<file path="config.mk">
export PLATFORM = asap7
export DESIGN_NAME = chara_hit_control
export DESIGN_NICKNAME = d
export VERILOG_FILES = /design/src/rtl/chara_hit_control_pkg.sv /design/src/rtl/chara_hit_control_frame_tick.sv /design/src/rtl/chara_hit_control.sv
export SDC_FILE = /design/constraint.sdc
export NUM_CORES = 1
export LEC_CHECK = 0
export ABC_AREA = 1
export BUFFER_PORTS_ARGS = -buffer_cell BUFx4_ASAP7_75t_R
export CORE_ASPECT_RATIO = 1.4
export CORE_MARGIN = 0.75
export CORE_UTILIZATION = 60
export CORNER = WC
export CTS_CLUSTER_SIZE = 30
export DETAILED_ROUTE_END_ITERATION = 16
export PLACE_DENSITY = 0.95
export SYNTH_ARGS = -nofsm -noshare
export SYNTH_HDL_FRONTEND = slang
export SYNTH_SLANG_ARGS = --single-unit
</file>
<file path="constraint.sdc">
# times in ps, capacitances in fF
create_clock -name clk -period 1010 [get_ports clk]
set_input_delay 101 -clock clk [delete_from_list [all_inputs] [get_ports clk]]
set_output_delay 101 -clock clk [all_outputs]
set_load 3 [all_outputs]
</file>
<file path="src/rtl/chara_hit_control_pkg.sv">
// Shared game constants, hit FSM state encoding and small helpers.
// Used by chara_hit_control and the frame tick generator.
package chara_hit_control_pkg;

   localparam int H_LAST = 639;
   localparam int V_LAST = 479;

   localparam logic [11:0] TRANSPARENT_KEY = 12'h0f0;

   localparam int STAGE_FIRST = 0;
   localparam int STAGE_LAST  = 10;

   typedef enum logic [1:0] {
      ST_IDLE  = 2'd0,
      ST_ALIVE = 2'd1,
      ST_INV   = 2'd2,
      ST_DEAD  = 2'd3
   } hit_state_e;

   function automatic logic [7:0] sat_inc8(
      input logic [7:0] v,
      input logic       en
   );
      return (v == 8'hff) ? v : v + 8'(en);
   endfunction

endpackage

</file>
<file path="src/rtl/chara_hit_control_frame_tick.sv">
// One-cycle frame tick at the last visible pixel of a scan.
// Edge-qualified so a held last coordinate yields a single tick.
module frame_tick_gen
   import chara_hit_control_pkg::*;
(
   input  logic       clk,
   input  logic       reset_n,
   input  logic [9:0] pixel_x,
   input  logic [9:0] pixel_y,
   output logic       tick
);

   logic at_last;
   logic at_last_q;

   assign at_last = (pixel_x == 10'(H_LAST))
                 && (pixel_y == 10'(V_LAST));

   always_ff @(posedge clk or negedge reset_n) begin
      if (!reset_n) at_last_q <= 1'b0;
      else          at_last_q <= at_last;
   end

   assign tick = at_last & ~at_last_q;

endmodule

</file>
<file path="src/rtl/chara_hit_control.sv">
// Character collision and life manager; optional blink via
// CHARA_HIT_BLINK_EN (undefined: blink tied low).
module chara_hit_control
   import chara_hit_control_pkg::*;
#(
   parameter int          LIVES_INIT  = 3,
   parameter int          INV_FRAMES  = 120,
   parameter int          MIN_OVERLAP = 16,
   parameter int          PIPE_DLY    = 3,
   parameter logic [11:0] TRANSPARENT = TRANSPARENT_KEY
) (
   input  logic        clk,
   input  logic        reset_n,
   input  logic [3:0]  stage,
   input  logic [9:0]  pixel_x,
   input  logic [9:0]  pixel_y,
   input  logic        chara_region,
   input  logic [2:0]  enemy_region,
   input  logic [11:0] enemy_rgb,
   output logic [1:0]  lives,
   output logic        hit_pulse,
   output logic        invincible,
   output logic        blink,
   output logic        game_over
);

   localparam int INV_W = $clog2(INV_FRAMES + 1);

   localparam logic [INV_W-1:0] INV_LOAD  = INV_W'(INV_FRAMES);
   localparam logic [1:0]       LIVES_RST = 2'(LIVES_INIT);
   localparam logic [7:0]       MIN_OV    = 8'(MIN_OVERLAP);

   localparam logic [1:0] IDLE  = ST_IDLE;
   localparam logic [1:0] ALIVE = ST_ALIVE;
   localparam logic [1:0] INV   = ST_INV;
   localparam logic [1:0] DEAD  = ST_DEAD;

   logic             tick;
   logic [PIPE_DLY-1:0] chara_sr;
   logic [PIPE_DLY-1:0] enemy_sr;
   logic             ovl;
   logic [7:0]       ov_cnt;
   logic [7:0]       ov_sum;
   logic             hit_now;
   logic [3:0]       stage_q;
   logic             stage_chg;
   logic [1:0]       state;
   logic [INV_W-1:0] inv_cnt;

   frame_tick_gen u_tick (
      .clk     (clk),
      .reset_n (reset_n),
      .pixel_x (pixel_x),
      .pixel_y (pixel_y),
      .tick    (tick)
   );

   // Region bits are delayed to line up with the colour pipeline.
   always_ff @(posedge clk or negedge reset_n) begin
      if (!reset_n) begin
         chara_sr <= '0;
         enemy_sr <= '0;
      end else begin
         chara_sr[0] <= chara_region;
         enemy_sr[0] <= |enemy_region;
         for (int i = 1; i < PIPE_DLY; i++) begin
            chara_sr[i] <= chara_sr[i-1];
            enemy_sr[i] <= enemy_sr[i-1];
         end
      end
   end

   assign ovl = chara_sr[PIPE_DLY-1]
             & enemy_sr[PIPE_DLY-1]
             & (enemy_rgb != TRANSPARENT);

   assign ov_sum    = sat_inc8(ov_cnt, ovl);
   assign hit_now   = tick && (ov_sum >= MIN_OV);
   assign stage_chg = (stage != stage_q);

   always_ff @(posedge clk or negedge reset_n) begin
      if (!reset_n) begin
         ov_cnt  <= 8'd0;
         stage_q <= 4'd0;
      end else begin
         ov_cnt  <= (tick || stage_chg) ? 8'd0 : ov_sum;
         stage_q <= stage;
      end
   end

   always_ff @(posedge clk or negedge reset_n) begin
      if (!reset_n) begin
         state      <= IDLE;
         lives      <= LIVES_RST;
         inv_cnt    <= '0;
         hit_pulse  <= 1'b0;
         invincible <= 1'b0;
         game_over  <= 1'b0;
      end else begin
         hit_pulse <= 1'b0;
         if (stage == 4'd0) begin
            state      <= IDLE;
            lives      <= LIVES_RST;
            inv_cnt    <= '0;
            invincible <= 1'b0;
            game_over  <= 1'b0;
         end else begin
            unique case (state)
               IDLE: begin
                  state      <= INV;
                  inv_cnt    <= INV_LOAD;
                  invincible <= 1'b1;
               end
               ALIVE: begin
                  // Stage change wins over a same-cycle hit.
                  if (stage_chg) begin
                     state      <= INV;
                     inv_cnt    <= INV_LOAD;
                     invincible <= 1'b1;
                  end else if (hit_now && lives != 2'd0) begin
                     lives     <= lives - 2'd1;
                     hit_pulse <= 1'b1;
                     if (lives == 2'd1) begin
                        state     <= DEAD;
                        game_over <= 1'b1;
                     end else begin
                        state      <= INV;
                        inv_cnt    <= INV_LOAD;
                        invincible <= 1'b1;
                     end
                  end
               end
               INV: begin
                  if (stage_chg) begin
                     inv_cnt <= INV_LOAD;
                  end else if (tick) begin
                     if (inv_cnt <= INV_W'(1)) begin
                        state      <= ALIVE;
                        inv_cnt    <= '0;
                        invincible <= 1'b0;
                     end else begin
                        inv_cnt <= inv_cnt - INV_W'(1);
                     end
                  end
               end
               DEAD: begin
                  game_over <= 1'b1;
               end
            endcase
         end
      end
   end

`ifdef CHARA_HIT_BLINK_EN
   logic [1:0] blk_cnt;

   always_ff @(posedge clk or negedge reset_n) begin
      if (!reset_n)          blk_cnt <= 2'd0;
      else if (state != INV) blk_cnt <= 2'd0;
      else if (tick)         blk_cnt <= blk_cnt + 2'd1;
   end

   assign blink = blk_cnt[1];
`else
   assign blink = 1'b0;
`endif

endmodule

</file>
==> impl_metrics.tcl, run 1 <==
set metrics [dict create \
    cp-end-kind "flip-flop" \
    start_util 0.624 \
    synth_top_area_cell "DFFASRHQNx1" \
    worstPathRequired_ps 1056 \
    detail_route.wl_per_cell_um 1.35 \
    crit_chain "NOR2x2, AND3x2, AND2x2, AND3x2, INVx2, OAI21x1, OAI21x1, AOI21x1, BUFx2, OAI21x1, NAND2x1" \
    setup_violations 0 \
    finalHoldViolations 0 \
    ys_top_cells_by_count "INVx1, DFFASRHQNx1, NAND2x1, NOR2x1, OAI21x1" \
    crit_fanout 8 \
    power_density_nw_per_um2 1730 \
    worstMarginPinSlew_ps 176 \
    rsz0062_at_grt "false" \
    grt_pass1_vias 2230 \
    dieArea_sq_um 73.8 \
    ys.flop_type "DFFASRHQNx1" \
    grt_usage 0.0917 \
    clk_pin_slew_worst_paths_ps 46 \
    ir_worst_vdd_mv 0.512 \
    drtIter0Drc 46 \
    period_share 0.627 \
    hold-worst-slack_ps 30.2 \
    fin_crit_ps 634 \
    synth_seq_cells 33 \
    io_buffers 46 \
    grt-ovfl-total 0 \
    num_antenna_cells 0 \
    cts_max_level 2 \
    crit_path_top_delay_cell "DFFASRHQNx1" \
    drive_above_1_share 0.316 \
    die_h_um 9.87 \
    ant_nets 0 \
    p_leak_uw 0.402 \
    area_growth_pct 27.3 \
    fill_cells 239 \
    fmax_ghz 1.58 \
    drc_errors 0 \
    pin_count 48 \
    ctsHoldBuffers 0 \
    synth_area_leaders "DFFASRHQNx1, NAND2x1, OAI21x1, INVx1, NOR2x1" \
    syn_inst 223 \
    post-dp-hpwl_um 427 \
    cts_buffers 5 \
    row_count 30 \
    post-synth-top-count-cell "INVx1" \
    firstDrtPassIters 3 \
    cts_setup_buffers 0 \
    synth_area_sq_um 30.0 \
    synthArstFlopShare 1.00 \
    start_kind "flip-flop" \
    clock_sinks 33 \
    avgSynthCellArea_sq_um 0.135 \
    post_drt_via_cell_ratio 5.68 \
    yosys_warnings 1 \
    maxSlewViolCount 0 \
    critPathMaxStageDelay_ps 124 \
    grt_pass1_wl_um 878 \
    min_path_type "in -> reg" \
    clockRootBuffer "BUFx2" \
    finClkSkew_ps 8.02 \
    path_common_cell "OAI21x1" \
    run_status "complete, no violations" \
    clock_path_buffers 2 \
    grt_max_degree 34 \
    num_vias 2084 \
    crit_arrival_ps 680 \
    insertion_delay_ps 76 \
    ys_seq_area_frac 0.417 \
    die_x_um 7.48 \
    synth_top_area_frac 0.417 \
    slew_headroom 0.450 \
    synth_cell_types 29 \
    ctsResizeCount 0 \
    cap_violations 0 \
    cts_tree "done" \
    wl_um 496 \
    fin_tns_setup_ps 0 \
    core_area_sq_um 48.1 \
    globalplace.congestion 0.483 \
    nets 348 \
    worstSetupPathType "reg -> reg" \
]
-- per-layer routing --
layer  wire, um  up-vias  GRT usage
M1            -      837          -
M2          143     1107      0.157
M3          279       94      0.210
M4           26       46     0.0239
M5           46        0     0.0545
M6            0        0          0
M7            0        -          0
-- path summary, 6_finish.rpt --
kind,startpoint,slack (ps),to,cells past startpoint
setup / recovery,ov_cnt[2],376,inv_cnt[6],11
hold / removal,chara_region,30,chara_sr[0],1
setup reg to reg,ov_cnt[2],376,inv_cnt[6],11
hold reg to reg,chara_sr[1],62,chara_sr[2],1
max in group asynchronous,reset_n,906,lives[0],1
min in group asynchronous,reset_n,37,invincible,1
-- layout make-up --
| class | count | area (sq um) | area share |
|---|---|---|---|
| Multi-Input combinational cell | 146 | 15.2 | 0.399 |
| Sequential cell | 33 | 12.5 | 0.327 |
| Timing Repair Buffer | 47 | 4.77 | 0.125 |
| Inverter | 39 | 1.78 | 0.0465 |
| Tap cell | 60 | 1.75 | 0.0458 |
| Tie cell | 34 | 1.49 | 0.0389 |
| Clock buffer | 7 | 0.612 | 0.0160 |
| Clock inverter | 1 | 0.0729 | 0.00191 |
-- placed cells by master, fill, tap and decap left out, drive strengths merged --
master / n
AND4: 5
AND3: 12
TIELO: 1
TIEHI: 33
OR2: 1
XOR2: 8
XNOR2: 1
OA21: 6
AND2: 12
NAND2: 32
NOR2: 20
INV: 40
OAI21: 15
AOI211: 2
DFFASRHQN: 33
AO21: 13
OR3: 3
OR4: 1
NAND3: 3
AOI22: 1
AOI21: 11
BUF: 54
-- kinds of logic after synthesis --
| family | after synthesis | synth area share |
|---|---|---|
| buffers and inverters | 42 | 0.0729 |
| XOR/XNOR | 9 | 0.0481 |
| AO/OA/AOI/OAI | 48 | 0.177 |
| flip-flops | 33 | 0.417 |
| AND/OR/NAND/NOR | 89 | 0.282 |
| other | 2 | 0.00291 |
-- registers in the layout, summed over array words and instances, names as in the netlist --
register	cells
stage_q	4
u_tick.at_last_q	1
lives	2
game_over	1
ov_cnt	8
hit_pulse	1
state	2
enemy_sr	3
invincible	1
chara_sr	3
inv_cnt	7
-- where the power goes --
group          switching [uW]  leakage (uW)  internal (uW)
clock                    9.71        0.0100           7.61
combinational            10.4         0.316           10.3
sequential               2.43        0.0760           25.1
-- stage by stage --
step | total power, uW | instance area, sq um | utilization | setup WS (ps) | instances
floorplan | 42.4 | 31.4 | - | 482 | 255
global placement | 48.8 | 37.5 | 0.780 | 365 | 359
detailed placement | 49.3 | 37.5 | 0.780 | 356 | 359
CTS | 66.2 | 38.2 | 0.794 | 376 | 367
global route | 68.4 | 38.2 | 0.794 | 357 | 367
finish | 66.0 | 38.2 | 0.794 | 376 | 367
-- worst max-delay path: cells and delay by family, from the launching register on --
| kind | cells | cell delay (ps) |
|---|---|---|
| DFF | 1 | 124 |
| AOI/OAI and AO/OA | 4 | 161 |
| buffers and inverters | 2 | 110 |
| and+or+nand+nor | 5 | 205 |
Power figures use the tool's default switching activity.
==> run 2: changes to the inputs <==
--- a/config.mk
+++ b/config.mk
@@ -9,11 +9,11 @@
 export BUFFER_PORTS_ARGS = -buffer_cell BUFx4_ASAP7_75t_R
 export CORE_ASPECT_RATIO = 1.4
 export CORE_MARGIN = 0.75
-export CORE_UTILIZATION = 60
+export CORE_UTILIZATION = 50
 export CORNER = WC
 export CTS_CLUSTER_SIZE = 30
 export DETAILED_ROUTE_END_ITERATION = 16
-export PLACE_DENSITY = 0.95
+export PLACE_DENSITY = 0.86
 export SYNTH_ARGS = -nofsm -noshare
 export SYNTH_HDL_FRONTEND = slang
 export SYNTH_SLANG_ARGS = --single-unit
==> constraint.sdc (replaced) <==
# times in ps, capacitances in fF
create_clock -name clk -period 540 [get_ports clk]
set_input_delay 54 -clock clk [delete_from_list [all_inputs] [get_ports clk]]
set_output_delay 54 -clock clk [all_outputs]
set_load 3 [all_outputs]
==> run 2 against run 1 <==
Power rose by 90%. Utilization fell by 11 points. Clock skew fell by 1.6 ps. Critical path type unchanged.
==> impl_metrics.tcl, run 2 (synthesis gave the netlist of run 1 again) <==
set metrics [dict create \
    run_status "complete, no violations" \
    setup_slack_ps 16.8 \
    crit_arrival_ps 573 \
    setup_violations 0 \
    finalHoldViolations 0 \
    grt_pass1_wl_um 874 \
    drive_above_1_share 0.352 \
    clock_path_buffers 2 \
    period_share 0.969 \
    fin_crit_ps 523 \
    fmax_ghz 1.91 \
    dr_wl_m4_um 31 \
    maxSlewViolCount 0 \
    critPathMaxStageDelay_ps 116 \
    globalplace.congestion 0.557 \
    post-dp-hpwl_um 416 \
    wl_m2_um 143 \
    power_frac_comb 0.324 \
    crit_chain "NOR2x2, AND3x2, AND2x2, AND3x2, INVx2, OAI21x1, OAI21x1, AOI21x1, BUFx6f, OAI21x1, NAND2x1" \
    m3WireLength_um 289 \
    crit_fanout 14 \
    grt_usage 0.0788 \
    detailedPlace.worstSlack_ps -1.91 \
    row_count 33 \
    seqPwrFrac 0.411 \
    finClkSkew_ps 6.43 \
    num_antenna_cells 0 \
    largest-register "ov_cnt" \
    nets 365 \
    cts_max_level 2 \
    instances_no_fill 390 \
    cts_buffers 5 \
    start_kind "flip-flop" \
    clockRootBuffer "BUFx2" \
    die_x_um 8.05 \
    clk_pin_slew_worst_paths_ps 48 \
    rsz0062_at_grt "false" \
    drc_errors 0 \
    ir_worst_vdd_mv 1.07 \
    worstPathRequired_ps 590 \
    dieArea_sq_um 85.8 \
    start_util 0.516 \
    cts_tree "done" \
    wl_um 508 \
    ant_nets 0 \
    cpLargestDelayFamily "simple AND/OR/NAND/NOR gates" \
    min_path_type "in -> reg" \
    grt_pass1_vias 2274 \
    crit_path_top_delay_cell "DFFASRHQNx1" \
    cap_violations 0 \
    worstSetupPathType "reg -> reg" \
    clock_sinks 33 \
    drtIter0Drc 22 \
    final_util 0.682 \
    fin_tns_setup_ps 0 \
    path_buf_inv 2 \
    reg.largest.list "ov_cnt x8, inv_cnt x7, stage_q x4" \
    slew_headroom 0.615 \
    grt-ovfl-total 0 \
    detail_route.wl_per_cell_um 1.30 \
    final_cell_mix "BUFx4, INVx1, DFFASRHQNx1, TIEHIx1, NAND2x1" \
    post_drt_via_cell_ratio 5.53 \
    cp-end-kind "flip-flop" \
    firstDrtPassIters 3 \
    dpl.cell_count 369 \
    final_common_cell "BUFx4" \
    area_growth_pct 32.2 \
    num_vias 2158 \
    largest_register_ffs 8 \
    switching_power_uw 42.9 \
    p_sw_frac 0.343 \
    path_common_cell "OAI21x1" \
    io_buffers 46 \
    insertion_delay_ps 77 \
    power_density_nw_per_um2 3160 \
    p_leak_uw 0.428 \
    worstMarginPinSlew_ps 123 \
    core_area_sq_um 58.2 \
    power_frac_clock 0.264 \
    die_h_um 10.7 \
    pin_count 48 \
    p_int_uw 81.9 \
    grt_max_degree 34 \
]
==> run 2: changes by cell type in the layout (fill, tap and decap cells not counted), sizes merged <==
cell	delta
BUF	+17
==> run 2: what timing repair did <==
item,in CTS,in global routing
resized for setup,0,1
setup endpoints to repair,3,7
hold endpoints to repair,36,1
pin swaps,0,1
hold buffers,6,1
setup buffers,1,5
==> run 2: layout make-up <==
class                   instances  area [sq um]
tie cells                      34          1.49
flip-flops and latches         33          12.5
repair buffers                 64          6.08
well taps                      66          1.92
inverters                      39          1.78
clock inverters                 1        0.0729
multi-input cells             146          15.2
fillers                       314          18.5
clock buffers                   7         0.612
==> run 2: per-layer routing <==
| layer | up-vias | share of wire | GRT usage |
|---|---|---|---|
| M1 | 871 | - | - |
| M6 | 0 | 0 | 0 |
| M3 | 98 | 0.57 | 0.190 |
| M4 | 45 | 0.061 | 0.0214 |
| M2 | 1144 | 0.28 | 0.128 |
| M7 | - | 0 | 0 |
| M5 | 0 | 0.085 | 0.0417 |
==> run 2: power groups by stage <==
stage / Sequential, uW / Combinational [uW] / Clock (uW)
2_1_floorplan: 52.2 / 26.8 / 0
3_3_place_gp: 52.8 / 38.9 / 0
3_5_place_dp: 52.9 / 39.4 / 0
4_1_cts: 51.6 / 40.0 / 33.4
5_1_grt: 52.0 / 42.9 / 35.9
6_report: 51.5 / 40.6 / 33.1
==> run 2: final timing paths <==
| path | from | end | slack [ps] | depth (start not counted) |
|---|---|---|---|---|
| max | ov_cnt[2] | inv_cnt[6] | 17 | 11 |
| min | stage[1] | stage_q[1] | 12 | 2 |
| max reg2reg | ov_cnt[2] | inv_cnt[6] | 17 | 11 |
| min reg2reg | chara_sr[1] | chara_sr[2] | 60 | 1 |
| max in group asynchronous | reset_n | lives[0] | 457 | 2 |
| min in group asynchronous | reset_n | inv_cnt[4] | 12 | 2 |
==> run 2: metrics by stage <==
| step | hold WS, ps | total power, uW | area [sq um] |
|---|---|---|---|
| floorplan | 11.2 | 79.0 | 31.4 |
| global placement | 67.5 | 91.7 | 38.0 |
| detailed placement | 68.3 | 92.3 | 38.0 |
| CTS | 6.68 | 125 | 39.2 |
| global route | 2.75 | 131 | 39.7 |
| finish | 11.9 | 125 | 39.7 |
==> run 3: changes to the inputs <==
--- a/config.mk
+++ b/config.mk
@@ -7,13 +7,17 @@
 export LEC_CHECK = 0
 export ABC_AREA = 1
 export BUFFER_PORTS_ARGS = -buffer_cell BUFx4_ASAP7_75t_R
+export CELL_PAD_IN_SITES_DETAIL_PLACEMENT = 2
+export CELL_PAD_IN_SITES_GLOBAL_PLACEMENT = 2
 export CORE_ASPECT_RATIO = 1.4
 export CORE_MARGIN = 0.75
-export CORE_UTILIZATION = 50
+export CORE_UTILIZATION = 33
 export CORNER = WC
 export CTS_CLUSTER_SIZE = 30
 export DETAILED_ROUTE_END_ITERATION = 16
 export PLACE_DENSITY = 0.86
 export SYNTH_ARGS = -nofsm -noshare
 export SYNTH_HDL_FRONTEND = slang
+export SYNTH_HIERARCHICAL = 1
+export SYNTH_MINIMUM_KEEP_SIZE = 0
 export SYNTH_SLANG_ARGS = --single-unit
==> run 3 against run 2 <==
Combinational power up 99%. Largest power group is now combinational logic. Highest routed layer unchanged. Utilization is 24 points lower. Register-to-register slack gained 7 ps. Final area is 4.1% higher. First-iteration DRC count up 91%. Global-route usage down 1.3 points. Clock skew fell by 1.6 ps.
==> impl_metrics.tcl, run 3 <==
set metrics [dict create \
    worstMarginPinSlew_ps 171 \
    switching_power_uw 68.8 \
    p_leak_uw 0.418 \
    dr_wl_m4_um 31 \
    grt_max_degree 34 \
    ctsResizeCount 0 \
    setup_violations 0 \
    grt_pass1_vias 2316 \
    synth_area_leaders "DFFASRHQNx1, NAND2x1, NOR2x1, OAI21x1, XOR2x2" \
    area_growth_pct 31.6 \
    power_frac_clock 0.212 \
    ys.flop_type "DFFASRHQNx1" \
    ctsHoldBuffers 6 \
    fin_crit_ps 516 \
    grt-ovfl-total 0 \
    ff2ff_path_depth 9 \
    clock_path_buffers 2 \
    period_share 0.955 \
    synth_cell_types 29 \
    pin_count 48 \
    final_cell_mix "BUFx4, INVx1, DFFASRHQNx1, TIEHIx1, NAND2x1" \
    io_buffers 46 \
    ys_top_cells_by_count "INVx1, DFFASRHQNx1, NAND2x1, NOR2x1, OAI21x1" \
    clock_sinks 33 \
    start_kind "flip-flop" \
    drtIter0Drc 42 \
    whs_path_depth 2 \
    fill_cells 598 \
    synthArstFlopShare 1.00 \
    crit_arrival_ps 565 \
    finalHoldViolations 0 \
    avgSynthCellArea_sq_um 0.137 \
    ir_worst_vdd_mv 1.20 \
    ys_seq_area_frac 0.398 \
    insertion_delay_ps 78 \
    row_count 42 \
    grt_usage 0.0656 \
    worstPathRequired_ps 590 \
    detailedPlace.worstSlack_ps 14.3 \
    dpl.cell_count 396 \
    synth_top_area_frac 0.398 \
    synth_area_sq_um 31.4 \
    worstSetupPathType "reg -> reg" \
    clockRootBuffer "BUFx4" \
    r2r-start "ov_cnt[0]" \
    min_path_type "in -> reg" \
    reg.largest.list "ov_cnt x8, inv_cnt x7, stage_q x4" \
    synth_top_area_cell "DFFASRHQNx1" \
    num_antenna_cells 0 \
    cts_setup_buffers 0 \
    wl_um 633 \
    crit_chain "INVx2, AND3x1, AND2x2, AND2x2, NOR2x2, OAI21x1, AOI21x1, BUFx2, OAI21x1" \
    cts_max_level 2 \
    start_util 0.337 \
    globalplace.congestion 0.543 \
    cts_tree "done" \
    p_int_uw 113 \
    final_util 0.444 \
    wl_m2_um 213 \
    drive_above_1_share 0.371 \
    firstDrtPassIters 2 \
    dieArea_sq_um 127 \
    seqPwrFrac 0.344 \
    crit_path_top_delay_cell "DFFASRHQNx1" \
    slew_headroom 0.467 \
    largest_register_ffs 8 \
    core_area_sq_um 93.1 \
    maxSlewViolCount 0 \
    num_vias 2164 \
    rsz0062_at_grt "false" \
    min_from "chara_region" \
    m3WireLength_um 370 \
    ant_nets 0 \
    detail_route.wl_per_cell_um 1.54 \
    p_sw_frac 0.378 \
    finClkSkew_ps 4.82 \
    instances_no_fill 410 \
    die_x_um 9.74 \
    run_status "complete, no violations" \
    nets 367 \
    power_frac_comb 0.443 \
    clk_pin_slew_worst_paths_ps 31 \
    final_common_cell "BUFx4" \
    die_h_um 13.0 \
    startpoint "ov_cnt[0]" \
    grt_pass1_wl_mm 1.05 \
    largest-register "ov_cnt" \
    post_drt_via_cell_ratio 5.28 \
    power_density_nw_per_um2 4400 \
    fmax_ghz 1.94 \
    yosys_warnings 33 \
    drc_errors 0 \
    cap_violations 0 \
    crit_fanout 9 \
    post-synth-top-count-cell "INVx1" \
    syn_inst 230 \
    fin_tns_setup_ps 0 \
    hold-worst-slack_ps 10.5 \
    setup_slack_ps 24.1 \
    critPathMaxStageDelay_ps 96 \
    post-dp-hpwl_um 541 \
    cp-end-kind "flip-flop" \
    synth_seq_cells 33 \
    cts_buffers 5 \
]
## run 3: logic make-up (layout without fill, tap and decap cells)
| group | after synthesis | after routing | synth area share |
|---|---|---|---|
| other | 3 | 34 | 0.00418 |
| AND/OR/NAND/NOR | 90 | 90 | 0.299 |
| flip-flops | 33 | 33 | 0.398 |
| AO/OA/AOI/OAI | 50 | 50 | 0.175 |
| XOR/XNOR | 10 | 10 | 0.0511 |
| buffers and inverters | 44 | 109 | 0.0729 |
## run 3: final timing paths
path	slack (ps)	to
setup / recovery	24	inv_cnt[0]
hold / removal	10	chara_sr[0]
setup reg to reg	24	inv_cnt[0]
hold reg to reg	66	enemy_sr[1]
max in group asynchronous	449	lives[0]
min in group asynchronous	14	inv_cnt[1]
## run 3: power groups by stage
stage          Combinational (uW)  Sequential (uW)  Clock (uW)
5_1_grt                      85.4             63.4        41.5
4_1_cts                      81.4             62.8        39.4
3_5_place_dp                 81.0             63.6           0
2_1_floorplan                64.1             62.5           0
3_3_place_gp                 79.4             63.6           0
6_report                     80.7             62.7        38.6
## run 3: layer usage
| layer | part of all wire | vias up | GRT usage |
|---|---|---|---|
| M7 | 0 | - | 0 |
| M6 | 0 | 0 | 0 |
| M5 | 0.028 | 0 | 0.0226 |
| M4 | 0.049 | 20 | 0.0173 |
| M3 | 0.58 | 69 | 0.163 |
| M2 | 0.34 | 1204 | 0.111 |
| M1 | - | 871 | - |
## run 3: per-stage QoR
stage,power (uW),area [sq um]
detailed placement,145,40.1
finish,182,41.3
CTS,184,41.3
floorplan,127,32.8
global placement,143,40.1
global route,190,41.3
## run 3: final cells by class
cell class	count	area, sq um	share of cell area
multi-input cells	150	16.5	0.399
flip-flops and latches	33	12.5	0.303
repair buffers	60	5.72	0.138
well taps	84	2.45	0.0593
inverters	41	1.87	0.0451
tie cells	34	1.49	0.0360
clock buffers	7	0.758	0.0183
clock inverters	1	0.0729	0.00176
## run 3: critical path, delay by kind of cell (launching register included)
kind / cells / cell delay [ps]
AND/OR/NAND/NOR: 4 / 173
AO/OA/AOI/OAI: 3 / 126
flip-flops: 1 / 96
buffers and inverters: 2 / 89
